===== src/rtl/alu_pkg.sv =====
// Shared definitions for the ALU issue controller: opcodes, FSM states and flag bit positions.
package alu_pkg;

  typedef enum logic [3:0] {
    OP_ADD = 4'd0,
    OP_SUB = 4'd1,
    OP_MUL = 4'd2,
    OP_DIV = 4'd3,
    OP_MOD = 4'd4,
    OP_SHL = 4'd5,
    OP_SHR = 4'd6,
    OP_AND = 4'd7,
    OP_OR  = 4'd8,
    OP_XOR = 4'd9,
    OP_MOV = 4'd10,
    OP_MVN = 4'd11
  } alu_op_e;

  typedef enum logic [1:0] {
    S_IDLE  = 2'd0,
    S_ISSUE = 2'd1,
    S_RESP  = 2'd2
  } alu_state_e;

  localparam int FLAG_Z = 3;
  localparam int FLAG_N = 2;
  localparam int FLAG_C = 1;
  localparam int FLAG_V = 0;

endpackage


===== src/rtl/alu_flag_gen.sv =====
// Combinational result selection: picks the raw result for the opcode, extends it to 2N bits
// and derives {Z,N,C,V} plus the error indication.
module alu_flag_gen
  import alu_pkg::*;
#(
  parameter int N = 6
) (
  input  logic [3:0]     i_op,
  input  logic [N-2:0]   i_b_mag,
  input  logic [N:0]     i_sum,
  input  logic [N:0]     i_sub,
  input  logic [2*N-1:0] i_mul,
  input  logic [N:0]     i_div,
  input  logic [N:0]     i_mod,
  input  logic [N:0]     i_shl,
  input  logic [N:0]     i_shr,
  input  logic [N:0]     i_and,
  input  logic [N:0]     i_or,
  input  logic [N:0]     i_xor,
  input  logic [N:0]     i_mov,
  input  logic [N:0]     i_movn,
  output logic [2*N-1:0] o_data,
  output logic [3:0]     o_flags,
  output logic           o_err
);

  logic [2*N-1:0] w_data;
  logic           w_n;
  logic           w_c;
  logic           w_v;
  logic           w_err;
  logic           w_div_zero;

  // Both +0 and -0 divisors count as zero since only the magnitude matters.
  assign w_div_zero = (i_b_mag == '0);

  always_comb begin
    w_data = '0;
    w_n    = 1'b0;
    w_c    = 1'b0;
    w_v    = 1'b0;
    w_err  = 1'b0;
    case (i_op)
      OP_ADD: begin
        w_data = {{(N-1){i_sum[N]}}, i_sum};
        w_n    = i_sum[N];
        w_c    = i_sum[N];
        w_v    = i_sum[N] ^ i_sum[N-1];
      end
      OP_SUB: begin
        w_data = {{(N-1){i_sub[N]}}, i_sub};
        w_n    = i_sub[N];
        w_c    = i_sub[N];
        w_v    = i_sub[N] ^ i_sub[N-1];
      end
      OP_MUL: begin
        w_data = i_mul;
        w_n    = i_mul[2*N-1];
      end
      OP_DIV: begin
        w_err  = w_div_zero;
        w_data = {{(N-1){i_div[N]}}, i_div};
        w_n    = i_div[N];
      end
      OP_MOD: begin
        w_err  = w_div_zero;
        w_data = {{(N-1){i_mod[N]}}, i_mod};
        w_n    = i_mod[N];
      end
      OP_SHL:  w_data = {{(N-1){1'b0}}, i_shl};
      OP_SHR:  w_data = {{(N-1){1'b0}}, i_shr};
      OP_AND:  w_data = {{(N-1){1'b0}}, i_and};
      OP_OR:   w_data = {{(N-1){1'b0}}, i_or};
      OP_XOR:  w_data = {{(N-1){1'b0}}, i_xor};
      OP_MOV:  w_data = {{(N-1){1'b0}}, i_mov};
      OP_MVN:  w_data = {{(N-1){1'b0}}, i_movn};
      default: w_err  = 1'b1;
    endcase
  end

  // Any error forces a zero result, which in turn reports only the Z flag.
  always_comb begin
    o_err           = w_err;
    o_data          = w_err ? '0 : w_data;
    o_flags         = '0;
    o_flags[FLAG_Z] = (o_data == '0);
    o_flags[FLAG_N] = w_n & ~w_err;
    o_flags[FLAG_C] = w_c & ~w_err;
    o_flags[FLAG_V] = w_v & ~w_err;
  end

endmodule


===== src/rtl/alu_issue_ctrl.sv =====
// Issue controller: accepts one command, drives registered operands to the operations unit,
// captures the selected result one cycle later and holds it until the consumer takes it.
module alu_issue_ctrl
  import alu_pkg::*;
#(
  parameter int N     = 6,
  parameter int CNT_W = 16
) (
  input  logic             clk,
  input  logic             rst,
  input  logic             cmd_valid,
  output logic             cmd_ready,
  input  logic [3:0]       cmd_op,
  input  logic [N-1:0]     cmd_a,
  input  logic [N-1:0]     cmd_b,
  output logic [N-1:0]     alu_a,
  output logic [N-1:0]     alu_b,
  input  logic [N:0]       sum_i,
  input  logic [N:0]       sub_i,
  input  logic [2*N-1:0]   mul_i,
  input  logic [N:0]       div_i,
  input  logic [N:0]       mod_i,
  input  logic [N:0]       shl_i,
  input  logic [N:0]       shr_i,
  input  logic [N:0]       and_i,
  input  logic [N:0]       or_i,
  input  logic [N:0]       xor_i,
  input  logic [N:0]       mov_i,
  input  logic [N:0]       movn_i,
  output logic             rsp_valid,
  input  logic             rsp_ready,
  output logic [2*N-1:0]   rsp_data,
  output logic [3:0]       rsp_flags,
  output logic             rsp_err,
  output logic [CNT_W-1:0] op_count
);

  alu_state_e       r_state;
  logic [3:0]       r_op;
  logic [N-1:0]     r_alu_a;
  logic [N-1:0]     r_alu_b;
  logic             r_cmd_ready;
  logic             r_rsp_valid;
  logic [2*N-1:0]   r_rsp_data;
  logic [3:0]       r_rsp_flags;
  logic             r_rsp_err;
  logic [CNT_W-1:0] r_op_count;

  logic [2*N-1:0]   w_data;
  logic [3:0]       w_flags;
  logic             w_err;

  alu_flag_gen #(.N(N)) u_flag_gen (
    .i_op    (r_op),
    .i_b_mag (r_alu_b[N-2:0]),
    .i_sum   (sum_i),
    .i_sub   (sub_i),
    .i_mul   (mul_i),
    .i_div   (div_i),
    .i_mod   (mod_i),
    .i_shl   (shl_i),
    .i_shr   (shr_i),
    .i_and   (and_i),
    .i_or    (or_i),
    .i_xor   (xor_i),
    .i_mov   (mov_i),
    .i_movn  (movn_i),
    .o_data  (w_data),
    .o_flags (w_flags),
    .o_err   (w_err)
  );

  // The operand registers double as the latched command, so they stay frozen until the next accept.
  always_ff @(posedge clk) begin
    if (rst) begin
      r_state     <= S_IDLE;
      r_op        <= '0;
      r_alu_a     <= '0;
      r_alu_b     <= '0;
      r_cmd_ready <= 1'b1;
      r_rsp_valid <= 1'b0;
      r_rsp_data  <= '0;
      r_rsp_flags <= '0;
      r_rsp_err   <= 1'b0;
      r_op_count  <= '0;
    end else begin
      case (r_state)
        S_IDLE: begin
          if (cmd_valid && r_cmd_ready) begin
            r_op        <= cmd_op;
            r_alu_a     <= cmd_a;
            r_alu_b     <= cmd_b;
            r_cmd_ready <= 1'b0;
            r_state     <= S_ISSUE;
          end
        end
        S_ISSUE: begin
          r_rsp_data  <= w_data;
          r_rsp_flags <= w_flags;
          r_rsp_err   <= w_err;
          r_rsp_valid <= 1'b1;
          r_state     <= S_RESP;
        end
        S_RESP: begin
          if (rsp_ready) begin
            r_rsp_valid <= 1'b0;
            r_cmd_ready <= 1'b1;
            r_op_count  <= r_op_count + 1'b1;
            r_state     <= S_IDLE;
          end
        end
        default: begin
          r_state     <= S_IDLE;
          r_cmd_ready <= 1'b1;
          r_rsp_valid <= 1'b0;
        end
      endcase
    end
  end

  assign cmd_ready = r_cmd_ready;
  assign alu_a     = r_alu_a;
  assign alu_b     = r_alu_b;
  assign rsp_valid = r_rsp_valid;
  assign rsp_data  = r_rsp_data;
  assign rsp_flags = r_rsp_flags;
  assign rsp_err   = r_rsp_err;
  assign op_count  = r_op_count;

endmodule


===== config.mk =====
export PLATFORM = ihp-sg13g2
export DESIGN_NAME = alu_issue_ctrl
export DESIGN_NICKNAME = d
export VERILOG_FILES = /design/src/rtl/alu_pkg.sv /design/src/rtl/alu_flag_gen.sv /design/src/rtl/alu_issue_ctrl.sv
export SDC_FILE = /design/constraint.sdc
export NUM_CORES = 1
export LEC_CHECK = 0
export BUFFER_PORTS_ARGS = -buffer_cell sg13g2_buf_2
export CAP_MARGIN = 20
export CORE_MARGIN = 30
export CORE_UTILIZATION = 36
export DETAILED_ROUTE_END_ITERATION = 8
export GPL_TIMING_DRIVEN = 0
export SETUP_SLACK_MARGIN = 0.1
export SLEW_MARGIN = 25
export SYNTH_ARGS = -nofsm -noshare
export SYNTH_HDL_FRONTEND = slang
export SYNTH_SLANG_ARGS = --single-unit

===== constraint.sdc =====
create_clock -name clk -period 1.66 [get_ports clk]
set_input_delay 0.166 -clock clk [delete_from_list [all_inputs] [get_ports clk]]
set_output_delay 0.166 -clock clk [all_outputs]
set_load 0.05 [all_outputs]

==> metrics.md, run 1 <==
| Metric | Value |
|---|---|
| Critical path type | flip-flop to flip-flop |
| Drt wl/cell | 29.2 um |
| Core area | 16,700 um^2 |
| Fin. Hold Viols | 0 |
| Multi-input gate area | 3190 um^2 |
| Top cells by count, synth | 60 x nand2_1, 52 x dfrbpq_1, 39 x a21oi_1, 32 x nand3_1, 32 x nor2_1 |
| Clk Latency, worst-skew pair | 0.23 ns |
| R2R depth | 8 |
| CP max-delay cell | dfrbpq_1 |
| Hold crit path type | primary input to flip-flop |
| HPWL Detailed | 16.4 mm |
| Int Pwr | 2.22 mW |
| Final setup TNS | 0 ns |
| Syn avg cell area | 14.8 um^2 |
| Worst path required time | 1.77 ns |
| Combinational share of power | 21.1% |
| Top post-synthesis cells by area | dfrbpq_1 42%, nand2_1 7.1%, a21oi_1 5.8% |
| Post-synthesis register bit count | 52 |
| Psw | 0.636 mW |
| Final Skew | 0.00365 ns |
| Data arrival time of the worst path | 1.63 ns |
| Post-route ant nets | 0 |
| Post-synth top area share | 41.7% |
| Via density | 5.50 |
| Fill count | 1,043 |
| Hold_ws | 0.0981 ns |
| Die ar. | 36,200 um^2 |
| Synthesis Warnings | 1 |
| Final wirelength | 19.1 mm |
| Switching share of total power | 22.2% |
| CP top delay family | simple AND/OR/NAND/NOR gates |
| Antenna cell count | 0 |
| Count of cell types in the netlist | 34 |
| Area Overhead vs Synth | 36.2% |
| Initial DRC count | 203 |
| Num Clock Sinks | 52 |
| # IOs | 156 |
| Cell taking the most area after synthesis | dfrbpq_1 |
| Vias in the first global route | 3,696 |
| Design area | 8320 um^2 |
| Final worst slack | 0.140 ns |
| Initial core utilization | 36.7% |
| Share of layout cells above drive strength 1 | 31.0% |
| Clock-pin slew on the worst setup and hold paths | 0.05 ns |
| Sequential share of power | 62.1% |
| CP Cell Sequence | buf_1 -> buf_2 -> mux2_1 -> nand3_1 -> nand4_1 -> nor3_2 -> nand4_1 -> o21ai_1 |
| Largest net degree at the start of global routing | 9 |
| Status | finished clean |
| WP depth | 8 |
| Worst Tran Pin Value | 0.315 ns |
| Crit share post-route | 91.6% |
| Cell Area, Placed | 8040 um^2 |
| First-pass DRT Iterations | 4 |
| Crit path time final | 1.52 ns |
| Worst rel slew slack | 87.5% |
| Clk pwr share | 16.9% |
| Worst path max stage delay | 0.21 ns |
| Pre-CTS setup slack | -0.169 ns |
| PD cells | 344 nW/um^2 |
| Total grt overflow | 0 |
| Crit path top cell by count | nand4_1 |
| Worst VDD drop | 10,500 uV |
| Ys flop type | dfrbpq_1 |
| Setup crit end kind | flip-flop |
| Pleak | 554 nW |
| CTS tree | built |
| Cts bufs inserted | 9 |
| DR DRC count | 0 |
| Setup crit start kind | flip-flop |
| CP bufs+invs | 2 |
| DIE WIDTH | 190 um |
| Post-CTS Setup Bufs | 0 |
| Chip Height | 190 um |
| I/O Buffers | 154 |
| Final-stage net count | 761 |
| Top-count cell post-synth | nand2_1 |
| # setup viols final | 0 |
| Global-route wire length before repair | 27.3 mm |
| Routability cong. | 0.563 |
| Fmax | 658 MHz |
| Routed vias | 3,597 |
| Root Driver | buf_4 |
| Register area | 2550 um^2 |
| Cells on Worst Hold Path | 3 |
| Worst-path fanout max | 8 |
| Tap cells | 0 |
| # rows | 34 |
| Unrepaired setup endpoints after global routing | yes |
| Max-fanout violation count | 0 |
| Total placed cells including tap cells | 641 |
| Final cell count without fillers | 654 |
| Clock tree buffer depth | 2 |
| H-tree level count | 3 |
| Register area share after synthesis | 41.7% |
| Final Slew Violations | 0 |
| Max Cap Viol | 0 |
| Post-Synthesis Cells | 414 |
| Initial antenna violation count | 0 |
| GRT Total Usage | 6.96% |
| Mapped cell area | 6110 um^2 |
-- path summary, 6_finish.rpt --
check             slack (ns)                startpoint                   endpoint
setup / recovery        0.14      r_op[0]$_SDFFE_PP0P_  rsp_flags[3]$_SDFFE_PP0P_
hold reg to reg         0.30  rsp_data[9]$_SDFFE_PP0P_   rsp_data[9]$_SDFFE_PP0P_
hold / removal           0.1                 cmd_op[3]       r_op[3]$_SDFFE_PP0P_
setup reg to reg        0.14      r_op[0]$_SDFFE_PP0P_  rsp_flags[3]$_SDFFE_PP0P_
-- power by group through the flow --
stage | logic [mW] | clock network [mW] | registers [mW]
after detailed placement | 0.579 | 0 | 1.80
after global routing | 0.650 | 0.549 | 1.78
after floorplan | 0.280 | 0 | 1.87
after CTS | 0.592 | 0.508 | 1.77
final | 0.602 | 0.483 | 1.78
after global placement | 0.555 | 0 | 1.80
-- per-stage QoR --
step | utilization (%) | total power [mW]
2_1_floorplan | - | 2.15
4_1_cts | 49.5 | 2.88
5_1_grt | 49.9 | 2.97
3_5_place_dp | 48.2 | 2.38
3_3_place_gp | 47.3 | 2.35
6_report | 49.9 | 2.86
-- cell families (layout without fill, tap and decap cells) --
| group | Yosys count | in the layout | share of synthesized area (%) |
|---|---|---|---|
| and+or+nand+nor | 196 | 196 | 28.5 |
| AOI/OAI and AO/OA | 80 | 80 | 13.3 |
| other | 1 | 52 | 0.119 |
| DFF | 52 | 52 | 41.7 |
| buffers and inverters | 52 | 241 | 6.83 |
| muxes | 17 | 17 | 5.70 |
| xor gates and xnor gates | 16 | 16 | 3.80 |
-- layout by cell type, fill, tap and decap left out, types with 2 or more instances in the layout --
cell type    n
buf_8        2
xor2_1       7
nor2_1      31
mux2_1      15
mux4_1       2
a221oi_1     6
nand3b_1     7
nor3_2       2
a21oi_1     38
nand2b_1     5
inv_2        2
a21o_1      10
xnor2_1      9
and2_1       8
and3_1       7
nor2b_1     12
buf_2      166
a22oi_1     10
nor3_1       4
o21ai_1     15
inv_1       19
buf_4       22
nor2b_2      3
nand3_1     32
dfrbpq_1    52
nor4_2       3
tiehi       52
and4_1       5
buf_1       30
nand4_1     10
nand2_1     60
or2_1        2
-- final cells by class --
cell class                      count  area share (%)
Multi-Input combinational cell    309            38.3
Sequential cell                    52            30.6
Timing Repair Buffer              176            19.7
Tie cell                           52            4.54
Buffer                             35            3.90
Clock buffer                        9            1.57
Inverter                           17            1.16
Clock inverter                      4           0.262
-- per-layer routing --
| metal | global-route usage [%] | wire (um) |
|---|---|---|
| Metal5 | 0 | 0 |
| Metal2 | 17.7 | 10100 |
| Metal4 | 0 | 553 |
| Metal3 | 10.9 | 8490 |
-- flip-flops by register name, indices dropped and copies added, names as in the netlist, 2 cells and up --
| register | count |
|---|---|
| alu_b | 6 |
| r_state | 2 |
| rsp_data | 12 |
| r_op | 4 |
| rsp_flags | 3 |
| alu_a | 6 |
| op_count | 16 |
-- timing repair --
item,CTS,global route
pin swaps,1,6
gates resized for setup,19,13
cloned,0,0
hold buffers,0,0
endpoints found under the setup margin,14,10
-- worst reg2reg max path, stage delays in order (launching register included) --
cell and delay (ns):
dfrbpq_1 0.21, buf_1 0.14, buf_2 0.19, mux2_1 0.19
nand3_1 0.05, nand4_1 0.21, nor3_2 0.14, nand4_1 0.16
o21ai_1 0.10
(Power assumes the default switching activity.)
==> run 2: changes to the inputs <==
- CORE_MARGIN: 30 -> 22
- SLEW_MARGIN: 25 -> unset
- SYNTH_HIERARCHICAL: unset -> 1
==> run 2 against run 1 <==
Effect of this change: count of clock-buffer cells in the layout is the same; non-clock buffer count increased by 31; sequential power about the same; cell count rose by 11%; first-iteration DRC count grew 33%; synthesized cell count rose by 9.2%; combinational power is 16% higher; worst setup slack worse by 0.056 ns; wire length grew 0.86%; sequential share of layout area down 2.1 points; utilization rose by 1.4 points; critical path type unchanged; largest cell class unchanged; largest power group unchanged.
==> metrics.md, run 2 <==
| Metric | Value |
|---|---|
| Crit path top cell by count | buf_1 |
| Routability cong. | 0.553 (-1.8%) |
| Hold Startpoint | cmd_a[3] |
| Clock tree buffer depth | 2 (unchanged) |
| # rows | 35 (+2.9%) |
| Worst rel slew slack | 85.3% (-2.2 points) |
| Cell taking the most area after synthesis | dfrbpq_1 |
| Largest net degree at the start of global routing | 9 (unchanged) |
| DR DRC count | 0 (unchanged) |
| Post-route ant nets | 0 (unchanged) |
| Syn avg cell area | 14.4 um^2 (-2.3%) |
| Total placed cells including tap cells | 686 (+7.0%) |
| Core area | 17,800 um^2 (+6.8%) |
| GRT Total Usage | 8.23% (+1.3 points) |
| CP top delay family | buffers and inverters |
| Fmax | 634 MHz (-3.6%) |
| Initial core utilization | 36.7% (about the same) |
| Final setup TNS | 0 ns (unchanged) |
| Cts bufs inserted | 9 (unchanged) |
| CTS tree | built |
| First-pass DRT Iterations | 4 (unchanged) |
| Count of cell types in the netlist | 34 (unchanged) |
| HPWL Detailed | 16.1 mm (-1.6%) |
| DIE WIDTH | 179 um (-6.1%) |
| Worst path max stage delay | 0.20 ns (about the same) |
| Final Skew | 0.00546 ns (+0.00180 ns) |
| Ys flop type | dfrbpq_1 |
| Setup crit end kind | flip-flop |
| Clk Latency, worst-skew pair | 0.24 ns (about the same) |
| Endpoint, Worst Hold | alu_a[3]$_SDFFE_PP0P_ |
| Worst Tran Pin Value | 0.369 ns (+0.0543 ns) |
| Top cells by count, synth | 61 x nand2_1, 53 x dfrbpq_1, 48 x a21oi_1, 37 x nor2_1, 30 x nor2b_1 |
| Tap cells | 0 (unchanged) |
| Register area share after synthesis | 39.8% (-1.9 points) |
| Via density | 5.42 (-1.5%) |
| # setup viols final | 0 (unchanged) |
| Num Clock Sinks | 53 (+1.9%) |
| Global-route wire length before repair | 28.9 mm (+5.6%) |
| Crit share post-route | 95.0% (+3.4 points) |
| Most common cell after layout, fill and taps aside | buf_2 |
| Final Slew Violations | 0 (unchanged) |
| Worst path required time | 1.77 ns (about the same) |
| Max-fanout violation count | 0 (unchanged) |
| Pleak | 584 nW (+5.3%) |
| Synthesis Warnings | 4 (+3) |
| R2R setup slack | 0.08 ns (-0.06 ns) |
| Mapped cell area | 6520 um^2 (+6.7%) |
| Reg-to-reg startpoint | r_op[0]$_SDFFE_PP0P_ |
| Die ar. | 31,900 um^2 (-12%) |
| Cell Area, Placed | 8500 um^2 (+5.7%) |
| Final cell count without fillers | 724 (+11%) |
| Fill count | 1,094 (+4.9%) |
| Final-stage net count | 832 (+9.3%) |
| Post-synthesis register bit count | 53 (+1.9%) |
| Hold crit path type | primary input to flip-flop |
| Max Cap Viol | 0 (unchanged) |
| Drt wl/cell | 26.6 um (-8.9%) |
| Fin. Hold Viols | 0 (unchanged) |
| Most frequent cells in the layout | 163 x buf_2, 60 x nand2_1, 56 x buf_1, 53 x tiehi, 50 x dfrbpq_1 |
| Initial antenna violation count | 0 (unchanged) |
| Chip Height | 179 um (-6.1%) |
| Share of layout cells above drive strength 1 | 29.3% (-1.8 points) |
| Max reg flops | 16 (unchanged) |
| Crit path time final | 1.58 ns (+0.0561 ns) |
| Critical path type | flip-flop to flip-flop |
| Worst VDD drop | 7600 uV (-28%) |
| Status | finished clean |
| Data arrival time of the worst path | 1.69 ns (+0.06 ns) |
| Design area | 9130 um^2 (+9.7%) |
| Setup crit start kind | flip-flop |
| H-tree level count | 3 (unchanged) |
| R2R Path End | rsp_data[2]$_SDFFE_PP0P_ |
| Total grt overflow | 0 (unchanged) |
| Root Driver | buf_4 |
| Post-synth top area share | 39.8% (-1.9 points) |
| Area Overhead vs Synth | 40.0% |
| Top-count cell post-synth | nand2_1 |
| Final wirelength | 19.3 mm (+0.86%) |
| Top post-synthesis cells by area | dfrbpq_1 40%, nand2_1 6.8%, a21oi_1 6.7% |
| CP max-delay cell | dfrbpq_2 |
| Post-Synthesis Cells | 452 (+9.2%) |
| R2R depth | 13 (+5) |
| Routed vias | 3,921 (+9.0%) |
| Cells on Worst Hold Path | 3 (unchanged) |
| Vias in the first global route | 4,107 (+11%) |
| Power, Total | 3.00 mW (+4.9%) |
| PD cells | 329 nW/um^2 (-4.4%) |
| Clock-pin slew on the worst setup and hold paths | 0.05 ns (about the same) |
| Antenna cell count | 0 (unchanged) |
| # IOs | 156 (unchanged) |
| Initial DRC count | 271 (+33%) |
| CP Cell Sequence | buf_8 -> buf_4 -> buf_8 -> nand2b_2 -> o21ai_1 -> a221oi_1 -> o21ai_1 -> buf_1 -> buf_1 -> buf_1 -> nor2b_1 -> nand2_1 -> a21oi_1 |
| Worst-path fanout max | 8 (unchanged) |
| CP bufs+invs | 6 (+4) |
| Unrepaired setup endpoints after global routing | yes |
| I/O Buffers | 154 (unchanged) |
==> run 2: cell types whose count changed in the layout (fill, tap and decap cells not counted), sizes merged, moves of 5 or more <==
cell and delta:
nor2b +16, xor2 -6, a21oi +10, nor2 +5
inv -5, a22oi +5, nand3 -16, mux2 +7
nand3b +5, buf +31, nand2b +21
==> run 2: worst max-delay path by stage <==
stage	start	end	slack, ns	cells after the start
detailed placement	r_op[1]$_SDFFE_PP0P_	rsp_flags[2]$_SDFFE_PP0P_	-0.45	14
global placement	r_op[1]$_SDFFE_PP0P_	rsp_flags[2]$_SDFFE_PP0P_	0.07	11
floorplan	r_op[2]$_SDFFE_PP0P_	rsp_flags[3]$_SDFFE_PP0P_	0.32	9
global route	r_op[3]$_SDFFE_PP0P_	rsp_flags[3]$_SDFFE_PP0P_	0.005	10
finish	r_op[0]$_SDFFE_PP0P_	rsp_data[2]$_SDFFE_PP0P_	0.08	13
CTS	r_op[1]$_SDFFE_PP0P_	rsp_flags[3]$_SDFFE_PP0P_	0.10	13
==> run 2: worst min-delay path, cell delays in order <==
cell and delay [ns]:
buf_2 0.06, nand2_1 0.03, a21oi_1 0.05
==> run 2: cell families after synthesis <==
group	count (synthesis)	share of synthesized area, %
xor gates and xnor gates	10	2.23
and+or+nand+nor	231	31.8
DFF	53	39.8
AOI/OAI and AO/OA	88	13.4
muxes	22	6.12
other	1	0.111
buffers and inverters	47	6.49
==> run 2: area by class of cell <==
cell class              count  area [um^2]  share of cell area, %
plain buffers              34          388                   4.25
clock buffers               9          131                   1.43
clock inverters             3         16.3                  0.179
inverters                  13         72.6                  0.795
multi-input cells         351         3530                   38.7
flip-flops and latches     53         2600                   28.5
tie cells                  53          385                   4.21
repair buffers            208         2000                   21.9
==> run 2: metal layers <==
metal,vias up,track usage [%],part of all wire [%],routed length [um]
Metal2,1731,21.0,53,10200
Metal1,2076,-,-,-
Metal5,-,0,0,0
Metal3,114,12.9,44,8400
Metal4,0,0,3.4,650
==> run 2: timing repair <==
item / in CTS / in global routing
setup endpoints to repair: 17 / 9
hold buffers: 0 / 0
pin swaps: 16 / 12
gates resized for setup: 37 / 15
setup buffers: 17 / 9
==> run 2: power breakdown <==
group          total, mW  switching [mW]  internal [mW]
registers           1.81          0.0221           1.79
logic              0.700           0.368          0.332
clock network      0.491           0.284          0.206
==> run 2: through the flow <==
stage                     hold WS (ns)  worst slack, ns  util, %
after floorplan                  0.272            0.325        -
after global placement           0.288           0.0659     46.6
after detailed placement         0.291           -0.446     47.8
after CTS                       0.0765            0.100     50.3
after global routing            0.0676          0.00476     51.3
final                           0.0947           0.0837     51.3
==> run 3: changes to the inputs <==
==> constraint.sdc (replaced) <==
create_clock -name clk -period 1.95 [get_ports clk]
set_input_delay 0.195 -clock clk [delete_from_list [all_inputs] [get_ports clk]]
set_output_delay 0.195 -clock clk [all_outputs]
set_load 0.1 [all_outputs]
==> run 3 against run 2 <==
Effect of this change: count of clock-buffer cells in the layout unchanged; sequential power is 15% lower; cell area shrank 4.8%; total power decreased by 15%; non-clock buffer count is 25 lower; critical path type unchanged; worst hold slack improved by 0.029 ns; cell count down 3.5%.
==> metrics.md, run 3 (same netlist as run 2, synthesis figures left out) <==
| Metric | Value |
|---|---|
| Status | finished clean |
| # rows | 35 (unchanged) |
| Max Cap Viol | 0 (unchanged) |
| Vias in the first global route | 4,055 (-1.3%) |
| Final wirelength | 19.0 mm (-1.8%) |
| PD cells | 294 nW/um^2 (-10%) |
| Fmax | 564 MHz (-11%) |
| Multi-input gate area | 3490 um^2 (-1.1%) |
| Register area | 2600 um^2 (about the same) |
| Worst rel slew slack | 85.1% (-0.21 points) |
| Initial core utilization | 36.7% (unchanged) |
| Total grt overflow | 0 (unchanged) |
| Num Clock Sinks | 53 (unchanged) |
| DIE WIDTH | 179 um (unchanged) |
| Post-route ant nets | 0 (unchanged) |
| DR DRC count | 0 (unchanged) |
| Die ar. | 31,900 um^2 (unchanged) |
| Hold crit path type | primary input to flip-flop |
| CTS tree | built |
| Crit path time final | 1.77 ns (+0.196 ns) |
| Cells on Worst Hold Path | 3 (unchanged) |
| Final cell count without fillers | 699 (-3.5%) |
| Sequential share of power | 60.2% (about the same) |
| R2R depth | 14 (+1) |
| Worst-path fanout max | 8 (unchanged) |
| Final Skew | 0.00723 ns (+0.00178 ns) |
| Clk pwr share | 16.4% (about the same) |
| Clk Latency, worst-skew pair | 0.24 ns (about the same) |
| Root Driver | buf_4 |
| Critical path type | flip-flop to flip-flop |
| I/O Buffers | 154 (unchanged) |
| Final worst slack | 0.178 ns (+0.0938 ns) |
| Worst path required time | 2.06 ns (+0.29 ns) |
| Initial antenna violation count | 0 (unchanged) |
| Data arrival time of the worst path | 1.88 ns (+0.19 ns) |
| Reg-to-reg startpoint | r_op[2]$_SDFFE_PP0P_ |
| Drt wl/cell | 27.1 um (+1.8%) |
| Pleak | 600 nW (+2.8%) |
| Pre-CTS setup slack | -0.156 ns (+0.290 ns) |
| Routed vias | 3,856 (-1.7%) |
| Crit share post-route | 90.9% (-4.1 points) |
| Final Slew Violations | 0 (unchanged) |
| Psw | 0.625 mW (-7.4%) |
| Worst Tran Pin Value | 0.374 ns (+0.00537 ns) |
| R2R Path End | rsp_flags[2]$_SDFFE_PP0P_ |
| H-tree level count | 3 (unchanged) |
| Endpoint, Worst Hold | alu_a[3]$_SDFFE_PP0P_ |
| Via density | 5.52 (+1.9%) |
| GRT Total Usage | 8.12% (-0.10 points) |
| Routability cong. | 0.553 (unchanged) |
| Global-route wire length before repair | 28.5 mm (-1.3%) |
| Unrepaired setup endpoints after global routing | no |
| Fin. Hold Viols | 0 (unchanged) |
| R2R setup slack | 0.18 ns (+0.09 ns) |
| CP Launch Point | r_op[2]$_SDFFE_PP0P_ |
| Most frequent cells in the layout | 171 x buf_2, 61 x nand2_1, 53 x tiehi, 51 x dfrbpq_1, 48 x a21oi_1 |
| First-pass DRT Iterations | 4 (unchanged) |
| # IOs | 156 (unchanged) |
| Share of layout cells above drive strength 1 | 28.3% (-0.96 points) |
| # setup viols final | 0 (unchanged) |
| Clock tree buffer depth | 2 (unchanged) |
| Hold Startpoint | cmd_a[3] |
| Max-fanout violation count | 0 (unchanged) |
| Int Pwr | 1.93 mW (-17%) |
| Initial DRC count | 255 (-5.9%) |
| Clock-pin slew on the worst setup and hold paths | 0.05 ns (about the same) |
| Final-stage net count | 807 (-3.0%) |
| Total placed cells including tap cells | 686 (unchanged) |
| Setup crit start kind | flip-flop |
| Area Overhead vs Synth | 33.3% |
| Tap cells | 0 (unchanged) |
| Max reg flops | 16 (unchanged) |
| Worst VDD drop | 6470 uV (-15%) |
| Core area | 17,800 um^2 (unchanged) |
| Antenna cell count | 0 (unchanged) |
| HPWL Detailed | 16.1 mm (unchanged) |
| Chip Height | 179 um (unchanged) |
| Setup crit end kind | flip-flop |
| Largest net degree at the start of global routing | 9 (unchanged) |
| Combinational share of power | 23.4% (about the same) |
| Cts bufs inserted | 9 (unchanged) |
| Switching share of total power | 24.4% (+1.9 points) |
| Fill count | 1,121 (+2.5%) |
| Most common cell after layout, fill and taps aside | buf_2 |
[run 3: cell types whose count changed in the layout (fill, tap and decap cells not counted), sizes merged]
| cell | delta |
|---|---|
| buf | -25 |
[run 3: power groups by stage]
stage	combinational (mW)	clock, mW	sequential (mW)
after floorplan	0.269	0	1.68
after global placement	0.567	0	1.56
after detailed placement	0.590	0	1.56
after CTS	0.595	0.439	1.54
after global routing	0.647	0.474	1.54
final	0.600	0.419	1.54
[run 3: worst max-delay path by stage]
stage	end
floorplan	op_count[14]$_SDFFE_PP0P_
global placement	rsp_flags[2]$_SDFFE_PP0P_
detailed placement	rsp_flags[2]$_SDFFE_PP0P_
CTS	rsp_flags[3]$_SDFFE_PP0P_
global route	rsp_flags[3]$_SDFFE_PP0P_
finish	rsp_flags[2]$_SDFFE_PP0P_
[run 3: what timing repair did]
action,4_1_cts,5_1_grt
gates resized for setup,7,9
cloned,0,0
pin swaps,1,5
hold buffers,0,0
setup buffers,1,0
endpoints found under the setup margin,12,5
[run 3: cell type report]
type                            instances  area share (%)
Inverter                               13           0.835
Sequential cell                        53            29.9
Tie cell                               53            4.43
Clock buffer                            9            1.50
Timing Repair Buffer                  183            18.9
Multi-Input combinational cell        351            40.2
Buffer                                 34            4.03
Clock inverter                          3           0.188
[run 3: worst max-delay path, stage by stage (launching register included)]
cell	delay, ns
dfrbpq_1	0.20
buf_8	0.09
buf_8	0.08
buf_2	0.13
buf_2	0.11
buf_1	0.14
nor2_1	0.15
nand2b_1	0.08
o21ai_1	0.17
buf_2	0.14
buf_2	0.12
nor2_1	0.07
buf_1	0.07
nand2_1	0.03
a21oi_1	0.06
[run 3: per-layer routing]
| metal | wire [um] | global-route usage (%) | share of wire [%] | vias to the layer above |
|---|---|---|---|---|
| Metal1 | - | - | - | 2025 |
| Metal2 | 9910 | 20.6 | 52 | 1724 |
| Metal3 | 8350 | 12.8 | 44 | 107 |
| Metal4 | 699 | 0 | 3.7 | 0 |
| Metal5 | 0 | 0 | 0 | - |
[run 3: stage by stage]
| step | total power, mW | setup TNS [ns] | utilization [%] | hold slack (ns) | area, um^2 |
|---|---|---|---|---|---|
| floorplan | 1.95 | 0 | - | 0.301 | 6900 |
| global placement | 2.13 | 0 | 46.6 | 0.288 | 8290 |
| detailed placement | 2.15 | -0.741 | 47.8 | 0.291 | 8500 |
| CTS | 2.57 | 0 | 48.7 | 0.106 | 8670 |
| global route | 2.66 | 0 | 48.9 | 0.0953 | 8690 |
| finish | 2.56 | 0 | 48.9 | 0.123 | 8690 |
